[config.mk]
export PLATFORM = asap7
export DESIGN_NAME = alarm_pattern_gen
export DESIGN_NICKNAME = d
export VERILOG_FILES = /design/src/rtl/alarm_pattern_gen.sv
export SDC_FILE = /design/constraint.sdc
export NUM_CORES = 1
export LEC_CHECK = 0
export ABC_AREA = 1
export ABC_CLOCK_PERIOD_IN_PS = 280
export BUFFER_PORTS_ARGS = -buffer_cell BUFx2_ASAP7_75t_R
export CORE_MARGIN = 2
export CORE_UTILIZATION = 60
export CORNER = BC
export CTS_BUF_LIST = BUFx8_ASAP7_75t_R
export CTS_CLUSTER_SIZE = 8
export DETAILED_ROUTE_END_ITERATION = 12
export GPL_ROUTABILITY_DRIVEN = 0
export PLACE_DENSITY = 0.88
export RECOVER_POWER = 100
export SLEW_MARGIN = 10
export SYNTH_ARGS = -nofsm -noshare
export SYNTH_HDL_FRONTEND = slang
export SYNTH_SLANG_ARGS = --single-unit
[constraint.sdc]
# times in ps, capacitances in fF
create_clock -name clock -period 280 [get_ports clock]
set_input_delay 14 -clock clock [delete_from_list [all_inputs] [get_ports clock]]
set_output_delay 14 -clock clock [all_outputs]
set_load 1 [all_outputs]
[src/rtl/alarm_pattern_gen.sv]
// alarm_pattern_gen: programmable blink-pattern alarm sequencer with snooze,
// completion pulse and completed-cycle reporting.
module alarm_pattern_gen #(
  parameter int PERIOD       = 3,
  parameter int ON_STEPS     = 1,
  parameter int TICK_DIV     = 1,
  parameter int REPEAT       = 4,
  parameter int SNOOZE_STEPS = 6,
  parameter int CW           = 8
) (
  input  logic          clock,
  input  logic          reset,
  input  logic          start,
  input  logic          stop,
  input  logic          snooze,
  output logic          light,
  output logic          active,
  output logic          snoozing,
  output logic          done,
  output logic [CW-1:0] cycle_count
);

  localparam int TW  = (TICK_DIV > 1) ? $clog2(TICK_DIV) : 1;
  localparam int SW  = $clog2(PERIOD);
  localparam int SNW = (SNOOZE_STEPS * TICK_DIV > 1) ? $clog2(SNOOZE_STEPS * TICK_DIV) : 1;

  localparam logic [TW-1:0]  TICK_LAST = TW'(TICK_DIV - 1);
  localparam logic [SW-1:0]  STEP_LAST = SW'(PERIOD - 1);
  localparam logic [SW-1:0]  ON_L      = SW'(ON_STEPS);
  localparam logic [SNW-1:0] SNZ_LOAD  = SNW'(SNOOZE_STEPS * TICK_DIV - 1);
  localparam logic [CW-1:0]  REP_L     = CW'(REPEAT);

  typedef enum logic [1:0] {IDLE, RUN, SNOOZE} state_t;

  state_t          state_q, state_d;
  logic [TW-1:0]   tick_q, tick_d;
  logic [SW-1:0]   step_q, step_d;
  logic [SNW-1:0]  snz_q, snz_d;
  logic [CW-1:0]   cnt_q, cnt_d;
  logic [CW-1:0]   cnt_sat;
  logic            done_q, done_d;

  assign cnt_sat = (cnt_q == '1) ? cnt_q : cnt_q + CW'(1);

  // Next-state, counter and done-pulse decode; priority stop > snooze > start.
  always_comb begin
    state_d = state_q;
    tick_d  = tick_q;
    step_d  = step_q;
    snz_d   = snz_q;
    cnt_d   = cnt_q;
    done_d  = 1'b0;
    unique case (state_q)
      IDLE: begin
        if (start && !stop) begin
          state_d = RUN;
          tick_d  = '0;
          step_d  = '0;
          cnt_d   = '0;
        end
      end
      RUN: begin
        if (stop) begin
          state_d = IDLE;
        end else if (snooze) begin
          state_d = SNOOZE;
          snz_d   = SNZ_LOAD;
        end else if (tick_q == TICK_LAST) begin
          tick_d = '0;
          if (step_q == STEP_LAST) begin
            step_d = '0;
            cnt_d  = cnt_sat;
            if ((REPEAT != 0) && (cnt_sat == REP_L)) begin
              state_d = IDLE;
              done_d  = 1'b1;
            end
          end else begin
            step_d = step_q + SW'(1);
          end
        end else begin
          tick_d = tick_q + TW'(1);
        end
      end
      SNOOZE: begin
        if (stop) begin
          state_d = IDLE;
        end else if (snooze) begin
          snz_d = SNZ_LOAD;
        end else if (snz_q == '0) begin
          state_d = RUN;
          tick_d  = '0;
          step_d  = '0;
        end else begin
          snz_d = snz_q - SNW'(1);
        end
      end
      default: state_d = IDLE;
    endcase
  end

  // State and counter registers with synchronous active-high reset.
  always_ff @(posedge clock) begin
    if (reset) begin
      state_q <= IDLE;
      tick_q  <= '0;
      step_q  <= '0;
      snz_q   <= '0;
      cnt_q   <= '0;
      done_q  <= 1'b0;
    end else begin
      state_q <= state_d;
      tick_q  <= tick_d;
      step_q  <= step_d;
      snz_q   <= snz_d;
      cnt_q   <= cnt_d;
      done_q  <= done_d;
    end
  end

  assign light       = (state_q == RUN) && (step_q < ON_L);
  assign active      = (state_q != IDLE);
  assign snoozing    = (state_q == SNOOZE);
  assign done        = done_q;
  assign cycle_count = cnt_q;

endmodule

Yosys cells after proc, flatten, opt, wreduce, memory -nomap -nowiden. Cells that the tools add are included.

Bits in registers: 17. Input port bits: 5. Output and inout port bits: 12. Word-level logic and storage cells: 89.

$add $sub $neg: 4. $lt $le $gt $ge: 1. Eq/ne operators: 20. Multiplexer cells: 41. Bitwise operators: 2. Reductions and logical operators: 15.

Operator list (number): $mux 8 (6); $mux 2 (17); $ne 2x2->1 const B (8); $pmux 8 s2 (1); $mux 3 (5); $ne 4x4->1 const B (3); $pmux 2 s3 (2); $reduce_and 6->1 (2); $add 8x1->8 const B (1); $eq 8x3->1 const B (1); $eq 8x8->1 const B (1); $mux 1 (8); $reduce_and 8->1 (1); $reduce_and 7->1 (1); $ne 3x3->1 const B (2); $pmux 3 s2 (1); $reduce_bool 2->1 (3); $reduce_or 6->1 (1); $reduce_and 5->1 (1); $eq 2x2->1 const B (2); $logic_not 3->1 (1); $ne 3x2->1 const B (1); $pmux 1 s3 (1); $reduce_bool 3->1 (1); other kinds (10) (12).

Depth between registers and ports, before layout. Gate-level depths: netlist of the first run.

Depth after elaboration: 9. Depth in mapped cells: 10. Mapped depth without buffers: 9.

Worst setup path before layout of the first run. Ideal clock, no wire load.

Path kind: register -> register. From: reg state_q[1]. To: reg cnt_q[1] (netlist: cycle_count[1]). Library setup time: 7.4 ps. Arrival time: 182.4 ps. Required time: 272.6 ps. Setup slack: 90.2 ps. Cell stages (with the launch flop): 9. Clock period less this slack: 189.8 ps. Cell sequence: DFFHQNx1 -> INVx3 -> NOR2x2 -> INVx2 -> OAI21x1 -> NOR2x2 -> AND2x4 -> AO21x1 -> AND2x2.

Longest elaborated chain between the ends: 3. Elaborated cells on any way between the ends: 10. Those cells by class: eq/ne: 6; mux: 1; reduce/logical: 3.

RTL lines: from (decl) (RTL line 35) `state_t state_q, state_d;`; from (signal assigned) (RTL line 111) `state_q <= state_d;`; $eq 2x1->1 / $logic_not 2->1 (equally long branches) (RTL line 53) `unique case (state_q)`; $ne 2x2->1 (no line) / $reduce_bool 2->1 (equally long branches); $reduce_and 6->1 (no line); to (signal assigned) (RTL line 115) `cnt_q <= cnt_d;`; to (decl) (RTL line 39) `logic [CW-1:0] cnt_q, cnt_d;`.

Parallel ways exist; a longest one is shown, timed or not. A chain may end at the register's enable or synchronous reset.

Worst setup path in the final report of the first run.
From: reg state_q[1]. To: reg cnt_q[3] (netlist: cycle_count[3]).

The elaborated chain is that of the path after synthesis.

==> results_dict.tcl, run 1 <==
set metrics [dict create \
    status "completed" \
    worst_setup_path_start_kind "register" \
    cts_tree "done" \
    grt_pass1_wl_um 580 \
    final_cell_mix "30 x INVx1, 26 x NOR2x1, 17 x BUFx2, 16 x DFFHQNx1, 14 x OAI21x1" \
    slew_viol_final 0 \
    vias_per_cell 6.12 \
    rr_endpoint "cycle_count[3]" \
    core_um2 28.0 \
    crit_start "state_q[1]" \
    crit_path_top_delay_cell "DFFHQNx1" \
    clockBufferDepth 2 \
    finalSetupViolCount 0 \
    grt_max_degree 11 \
    setup_ws_ps 42.0 \
    die_w_um 9.53 \
    min_period_over_period_pct 85.0 \
    r2r_setup_slack_ps 42 \
    synth-seq-cells 16 \
    holdPathEnd "state_q[0]" \
    drc 0 \
    clk_pin_slew_worst_paths_ps 11 \
    num_io_pins 17 \
    synth.distinct_cells 24 \
    syn_inst 165 \
    hp-start "reset" \
    ff2ff_path_depth 8 \
    maxSlewHeadroom_pct 75.9 \
    maxCapViolCount 0 \
    die-area_um2 90.8 \
    start_util_pct 65.6 \
    cp_max_fo 8 \
    netlist_area_um2 18.4 \
    seqCellArea_um2 4.67 \
    worstSetupEndpointType "register" \
    grt.overflow.total 0 \
    ir_drop_mv 6.50 \
    path_common_cell "AND2x2" \
    drive_gt1_share_pct 23.0 \
    whs_path_depth 3 \
    rsz0062_at_grt "false" \
    multi_input_area_um2 11.5 \
    routed_wl_um 350 \
    cts_max_level 1 \
    synthToLayoutAreaGrowth_pct 13.4 \
    wl_m4_um 22 \
    final_hold_viol_count 0 \
    cts_inserted_buffers 3 \
    leakagePower_nw 12.8 \
    antenna-diode-count 0 \
    rows 19 \
    synth_nets 170 \
    postRouteAntennaNets 0 \
    avgRoutedWirePerCell_um 1.58 \
    port_buffers 16 \
    min_path_type "primary input to register" \
    wl_m3_um 185 \
    topRoutingLayerUsed "M5" \
    clk_latency_ps 33 \
    power_density_nw_per_um2 13200 \
    crit_chain "INVx1 -> NOR2x2 -> INVx2 -> OAI21x1 -> NOR2x1 -> AND2x2 -> AO21x1 -> AND2x2" \
    dp_slack_ps 72.0 \
    max_freq_mhz 4200 \
    hpwl_um 284 \
    finalCriticalPeriod_ps 238 \
    grt_usage_pct 4.85 \
    root_buffer "BUFx8" \
    nNetsFinal 189 \
    cts_resized 0 \
    dr.pass1.iters 3 \
    cp.required_ps 310 \
    worst_pin_slew_ps 77.2 \
    yosysWarnings 1 \
    fin_setup_tns_ps 0 \
    drt_iter0_markers 22 \
    wl_m2_um 127 \
    layout_commonest_cell "INVx1" \
    crit_arrival_ps 268 \
    syn_avg_cell_area_um2 0.111 \
    worstSetupPathType "register to register" \
    fill_cells 154 \
    die_y_um 9.53 \
    numClockSinks 16 \
    max_stage_delay_ps 56 \
    grt_pass1_vias 1311 \
    r2r_start "state_q[1]" \
    ys_seq_area_share_pct 25.4 \
    num_vias 1352 \
    fin_skew_ps 1.10 \
    whs_ps 7.80 \
]
-- layer usage --
| metal | track usage, % | vias up |
|---|---|---|
| M5 | 1.83 | 0 |
| M1 | - | 559 |
| M6 | 0 | 0 |
| M7 | 0 | - |
| M2 | 9.94 | 717 |
| M4 | 1.31 | 17 |
| M3 | 10.3 | 59 |
-- critical path, delay by kind of cell (launching register included) --
family,cells,cell delay (ps)
buffers and inverters,2,42
AND/OR/NAND/NOR,4,99
flip-flops,1,56
AO/OA/AOI/OAI,2,33
-- synth_stat cells, drive strengths merged --
cell type	count	area [um2]
NAND2	14	1.34
BUF	3	0.306
OA21	2	0.204
OAI21	14	1.63
OR4	4	0.408
NAND3	5	0.802
INV	34	1.60
AOI22	1	0.146
XOR2	2	0.321
AND3	6	0.525
AOI21	13	1.52
NOR2	27	2.54
DFFHQN	16	4.67
AND2	10	0.933
AOI211	2	0.350
AO21	12	1.06
-- flip-flops by register name, summed over array words and instances (netlist names) --
signal       cells
cycle_count      8
state_q          2
snz_q            3
step_q           2
done             1
-- stage by stage --
stage	area, um2	power [W]	util, %	std cells
after CTS	21.1	0.000277	75.4	221
final	20.8	0.000274	74.4	221
after global placement	20.3	0.000182	72.6	216
after floorplan	18.4	0.000173	-	165
after global routing	20.8	0.000281	74.4	221
after detailed placement	20.3	0.000183	72.6	216
-- worst max path at each step --
stage	endpoint	slack (ps)	cells past startpoint
2_1_floorplan	cycle_count[1]	90	8
3_3_place_gp	cycle_count[4]	74	7
3_5_place_dp	cycle_count[4]	72	7
4_1_cts	cycle_count[1]	75	8
5_1_grt	cycle_count[1]	34	8
6_report	cycle_count[3]	42	8
-- logic make-up (layout without fill, tap and decap cells) --
logic type	Yosys count	count (layout)	share of synthesized area, %
AOI/OAI and AO/OA	44	44	26.8
xor gates and xnor gates	2	2	1.75
buffers and inverters	37	55	10.4
DFF	16	16	25.4
and+or+nand+nor	66	66	35.7
-- power breakdown --
group | internal [W] | switching [W]
Combinational | 0.0000268 | 0.0000468
Sequential | 0.0000954 | 0.00000904
Clock | 0.0000644 | 0.0000314
Total | 0.000187 | 0.0000872
-- layout make-up --
class	instances	share of cell area [%]
clock buffers	4	3.36
inverters	34	7.49
multi-input cells	112	55.5
flip-flops and latches	16	22.4
well taps	38	5.32
repair buffers	17	5.95
-- what timing repair did --
action | CTS | global route
hold buffers | 1 | 0
endpoints found under the hold margin | 5 | 0
setup buffers | 0 | 0
Note: power is estimated with default switching activity, not from simulation.
==> run 2, diff against run 1 <==
--- a/config.mk
+++ b/config.mk
@@ -5,17 +5,15 @@
 export SDC_FILE = /design/constraint.sdc
 export NUM_CORES = 1
 export LEC_CHECK = 0
-export ABC_AREA = 1
 export ABC_CLOCK_PERIOD_IN_PS = 280
 export BUFFER_PORTS_ARGS = -buffer_cell BUFx2_ASAP7_75t_R
-export CORE_MARGIN = 2
 export CORE_UTILIZATION = 60
 export CORNER = BC
 export CTS_BUF_LIST = BUFx8_ASAP7_75t_R
 export CTS_CLUSTER_SIZE = 8
 export DETAILED_ROUTE_END_ITERATION = 12
 export GPL_ROUTABILITY_DRIVEN = 0
-export PLACE_DENSITY = 0.88
+export PLACE_DENSITY = 0.89
 export RECOVER_POWER = 100
 export SLEW_MARGIN = 10
 export SYNTH_ARGS = -nofsm -noshare
==> results_dict.tcl, run 2 <==
set metrics [dict create \
    critical_path.endpoint "cycle_count[2]" \
    layout_commonest_cell "INVx1" \
    fin_skew_ps 1.25 \
    cp_max_fo 5 \
    hpwl_um 200 \
    die_w_um 6.97 \
    synth.distinct_cells 33 \
    grt_usage_pct 7.01 \
    numClockSinks 16 \
    netlist_area_um2 14.8 \
    syn_inst 123 \
    finalSetupViolCount 0 \
    drive_gt1_share_pct 30.7 \
    synth_area_leaders "DFFHQNx1 31%, AO21x1 5.3%, INVx1 5.3%, NAND2x1 5.3%, OA21x2 4.8%" \
    largest_register_ffs 8 \
    final_hold_viol_count 0 \
    leakagePower_nw 10.1 \
    postRouteAntennaNets 0 \
    seqCellArea_um2 4.67 \
    power_density_nw_per_um2 11000 \
    wl_m4_um 24 \
    yosysWarnings 1 \
    num_io_pins 17 \
    rows 18 \
    grt_max_degree 13 \
    avgRoutedWirePerCell_um 1.53 \
    num_vias 1155 \
    grt_pass1_wl_um 452 \
    maxSlewHeadroom_pct 76.8 \
    ys_seq_area_share_pct 31.5 \
    crit_arrival_ps 222 \
    drc 0 \
    min_path_type "primary input to register" \
    multi_input_area_um2 8.54 \
    rsz0062_at_grt "false" \
    grt_pass1_vias 1067 \
    async_flop_share_pct 0 \
    clk_latency_ps 33 \
    ir_drop_mv 4.39 \
    die_y_um 6.97 \
    status "completed" \
    slew_viol_final 0 \
    start_util_pct 62.1 \
    nNetsFinal 144 \
    root_buffer "BUFx8" \
    cp.required_ps 305 \
    min_period_over_period_pct 70.2 \
    worstSetupPathType "register to register" \
    ff2ff_path_depth 5 \
    worst_pin_slew_ps 74.4 \
    synthToLayoutAreaGrowth_pct 14.4 \
    final_cell_mix "19 x INVx1, 16 x DFFHQNx1, 16 x BUFx2, 9 x NAND2x1, 9 x AO21x1" \
    synth_top_area_share_pct 31.5 \
    syn_avg_cell_area_um2 0.121 \
    cts_inserted_buffers 3 \
    yosys_most_used_dff "DFFHQNx1" \
    r2r_setup_slack_ps 83 \
    fill_cells 123 \
    synth_top_cell_by_area "DFFHQNx1" \
    die-area_um2 48.6 \
    core_um2 23.9 \
    rr_endpoint "cycle_count[2]" \
    worst_setup_path_start_kind "register" \
    clockBufferDepth 2 \
    drt_iter0_markers 18 \
    port_buffers 16 \
    cts_tree "done" \
    worstSetupEndpointType "register" \
    yosysMostFrequentCell "INVx1" \
    routed_wl_um 264 \
    cts_resized 0 \
    cts_hold_buf 0 \
    fin_setup_tns_ps 0 \
    synth-seq-cells 16 \
    grt.overflow.total 0 \
    crit_start "cycle_count[3]" \
    vias_per_cell 6.68 \
    dr.pass1.iters 3 \
    cts_setup_buffers 0 \
    wl_m3_um 131 \
    clk_pin_slew_worst_paths_ps 11 \
    synth_nets 128 \
    antenna-diode-count 0 \
    ys_top_cells_by_count "18 x INVx1, 16 x DFFHQNx1, 9 x AO21x1, 9 x NAND2x1, 8 x NOR2x1" \
    finalCriticalPeriod_ps 197 \
    cts_max_level 1 \
    wl_m2_um 100 \
    whs_ps 0.862 \
    max_freq_mhz 5090 \
    maxCapViolCount 0 \
    r2r_start "cycle_count[3]" \
]
## run 2: cell types whose count changed in the layout (fill, tap and decap cells not counted), sizes merged, moves of 5 or more
cell   before  now
AND4        0    5
OA21        2    7
INV        34   21
OAI21      14    1
NOR2       27    8
AOI21      13    5
AND2       10    3
OR5         0    5
## run 2: worst min-delay path by stage
| stage | from | endpoint | slack [ps] | cells after the start |
|---|---|---|---|---|
| floorplan | reset | state_q[0] | 23 | 2 |
| global placement | reset | cycle_count[4] | 38 | 2 |
| detailed placement | reset | cycle_count[4] | 38 | 2 |
| CTS | reset | cycle_count[4] | 2 | 2 |
| global route | reset | cycle_count[4] | 3 | 2 |
| finish | reset | cycle_count[4] | 0.9 | 2 |
## run 2: cells by family (layout without fill, tap and decap cells)
kind of cell | count (synthesis) | in the layout | share of synthesized area (%)
DFF | 16 | 16 | 31.5
buffers and inverters | 26 | 40 | 10.7
and+or+nand+nor | 50 | 50 | 33.2
AOI/OAI and AO/OA | 30 | 30 | 23.5
xor gates and xnor gates | 1 | 1 | 1.08
## run 2: final cells by class
cell class / instances / share of cell area (%)
Multi-Input combinational cell: 81 / 50.4
Tap cell: 36 / 6.19
Sequential cell: 16 / 27.5
Clock buffer: 3 / 3.10
Inverter: 21 / 5.93
Timing Repair Buffer: 16 / 6.88
## run 2: where the power goes
group	total [W]	switching, W	internal (W)
clock network	0.0000773	0.0000287	0.0000486
logic	0.0000192	0.0000117	0.00000741
registers	0.0000899	0.00000207	0.0000878
## run 2: through the flow
stage	area, um2	total power (W)	instances	setup slack, ps	utilization (%)
final	17.0	0.000186	173	83.4	71.0
after global routing	17.0	0.000190	173	80.0	71.0
after CTS	17.0	0.000187	173	86.1	71.2
after detailed placement	16.5	0.000112	170	83.7	69.0
after global placement	16.5	0.000111	170	86.2	69.0
after floorplan	14.8	0.000109	123	91.4	-
## run 2: per-layer routing
| metal | vias to the layer above | global-route usage [%] | share of wire, % |
|---|---|---|---|
| M4 | 13 | 2.30 | 9.1 |
| M5 | 0 | 2.09 | 3.0 |
| M6 | 0 | 0 | 0 |
| M7 | - | 0 | 0 |
| M1 | 461 | - | - |
| M3 | 76 | 13.5 | 50 |
| M2 | 605 | 16.3 | 38 |
## run 2: worst max-delay path, stage by stage, from the launching register on
cell and delay (ps):
DFFHQNx1 46, OR5x2 50, OR3x1 37, NAND2x2 16, AND4x1 23, OA21x2 15
==> run 3, diff against run 2 <==
--- a/config.mk
+++ b/config.mk
@@ -5,15 +5,15 @@
 export SDC_FILE = /design/constraint.sdc
 export NUM_CORES = 1
 export LEC_CHECK = 0
-export ABC_CLOCK_PERIOD_IN_PS = 280
+export ABC_CLOCK_PERIOD_IN_PS = 160
 export BUFFER_PORTS_ARGS = -buffer_cell BUFx2_ASAP7_75t_R
-export CORE_UTILIZATION = 60
+export CORE_UTILIZATION = 53
 export CORNER = BC
 export CTS_BUF_LIST = BUFx8_ASAP7_75t_R
 export CTS_CLUSTER_SIZE = 8
 export DETAILED_ROUTE_END_ITERATION = 12
 export GPL_ROUTABILITY_DRIVEN = 0
-export PLACE_DENSITY = 0.89
+export PLACE_DENSITY = 0.84
 export RECOVER_POWER = 100
 export SLEW_MARGIN = 10
 export SYNTH_ARGS = -nofsm -noshare
==> constraint.sdc (replaced) <==
# times in ps, capacitances in fF
create_clock -name clock -period 160 [get_ports clock]
set_input_delay 8 -clock clock [delete_from_list [all_inputs] [get_ports clock]]
set_output_delay 8 -clock clock [all_outputs]
set_load 1 [all_outputs]
==> results_dict.tcl, run 3 (synthesized netlist as in run 2, its figures left out) <==
set metrics [dict create \
    cts_max_level 1 \
    grt_usage_pct 7.97 \
    avgRoutedWirePerCell_um 1.60 \
    clk_pin_slew_worst_paths_ps 11 \
    drive_gt1_share_pct 47.6 \
    finalSetupViolCount 10 \
    nNetsFinal 176 \
    final_hold_viol_count 0 \
    slew_viol_final 0 \
    grt_pass1_wl_um 527 \
    worstSetupPathType "register to output pin" \
    rsz0062_at_grt "true" \
    start_util_pct 55.2 \
    cp.required_ps 152 \
    cts_inserted_buffers 3 \
    max_freq_mhz 5930 \
    root_buffer "BUFx8" \
    fill_cells 145 \
    vias_per_cell 6.17 \
    crit_arrival_ps 161 \
    routed_wl_um 332 \
    topRoutingLayerUsed "M5" \
    wl_m2_um 121 \
    violations "negative setup slack" \
    cts_tree "done" \
    power_density_nw_per_um2 18200 \
    numClockSinks 16 \
    maxCapViolCount 0 \
    worst_setup_path_start_kind "register" \
    min_period_over_period_pct 105 \
    hpwl_um 242 \
    drc 0 \
    grt.overflow.total 0 \
    worstSetupEndpointType "output pin" \
    clockBufferDepth 2 \
    leakagePower_nw 15.1 \
    num_vias 1283 \
    cp_max_fo 6 \
    setup_ws_ps -8.77 \
    die-area_um2 53.1 \
    layout_commonest_cell "BUFx2" \
    status "finished, violations left" \
    multi_input_area_um2 8.82 \
    core_um2 26.9 \
    rows 19 \
    drt_iter0_markers 17 \
    wl_m3_um 174 \
    wl_m4_um 25 \
    finalCriticalPeriod_ps 169 \
    synthToLayoutAreaGrowth_pct 38.3 \
    fin_setup_tns_ps -41.8 \
    grt_pass1_vias 1233 \
    whs_ps 2.62 \
    min_path_type "primary input to register" \
    final_cell_mix "24 x BUFx2, 18 x INVx1, 18 x BUFx3, 16 x DFFHQNx1, 9 x AO21x1" \
    dr.pass1.iters 2 \
    num_io_pins 17 \
    antenna-diode-count 0 \
    maxSlewHeadroom_pct 87.7 \
    worst_pin_slew_ps 39.4 \
    fin_skew_ps 1.05 \
    postRouteAntennaNets 0 \
    die_w_um 7.29 \
    die_y_um 7.29 \
    ir_drop_mv 10.8 \
    port_buffers 16 \
    grt_max_degree 10 \
    largest_register_ffs 8 \
    clk_latency_ps 33 \
    seqCellArea_um2 4.67 \
]
run 3: path summary, 6_finish.rpt:
kind | end | slack [ps] | startpoint | cells after the start
setup reg to reg | cycle_count[2] | -7 | state_q[0] | 6
hold / removal | cycle_count[3] | 3 | reset | 3
hold reg to reg | snz_q[2] | 50 | snz_q[2] | 2
setup / recovery | light | -9 | state_q[0] | 7
run 3: report_power, final:
part	switching (W)	internal, W	leakage (nW)
Clock	0.0000531	0.000113	0.609
Combinational	0.0000283	0.0000241	11.9
Sequential	0.00000119	0.000154	2.64
Total	0.0000826	0.000290	15.1
run 3: worst max-delay path, cell delays in order (launching register included):
cell	delay, ps
DFFHQNx1	42
BUFx3	17
BUFx6f	15
INVx5	7
NAND2x2	10
BUFx6f	14
NOR2x1	6
BUFx2	15
run 3: layout make-up:
type	instances	share of cell area [%]
Timing Repair Buffer	48	20.5
Inverter	21	4.98
Multi-Input combinational cell	81	43.0
Clock buffer	4	3.41
Tap cell	38	5.40
Sequential cell	16	22.7
run 3: what timing repair did:
action / in CTS / in global routing
hold endpoints to repair: 7 / 0
setup endpoints to repair: 8 / 9
hold buffers: 2 / 0
setup buffers: 2 / 3
pin swaps: 6 / 4
resized for setup: 3 / 3
run 3: layer usage:
layer / up-vias / GRT usage (%)
M7: - / 0
M6: 0 / 0
M5: 0 / 2.41
M4: 12 / 1.71
M3: 66 / 18.1
M2: 680 / 16.1
M1: 525 / -
run 3: metrics by stage:
stage / power [W] / area [um2] / utilization (%) / std cells / setup slack, ps
finish: 0.000373 / 20.5 / 76.3 / 208 / -8.77
global route: 0.000380 / 20.5 / 76.3 / 208 / -11.6
CTS: 0.000370 / 20.2 / 75.3 / 205 / -7.16
detailed placement: 0.000205 / 19.0 / 70.8 / 197 / -7.71
global placement: 0.000204 / 19.0 / 70.8 / 197 / -6.17
floorplan: 0.000192 / 15.0 / - / 123 / -25.5
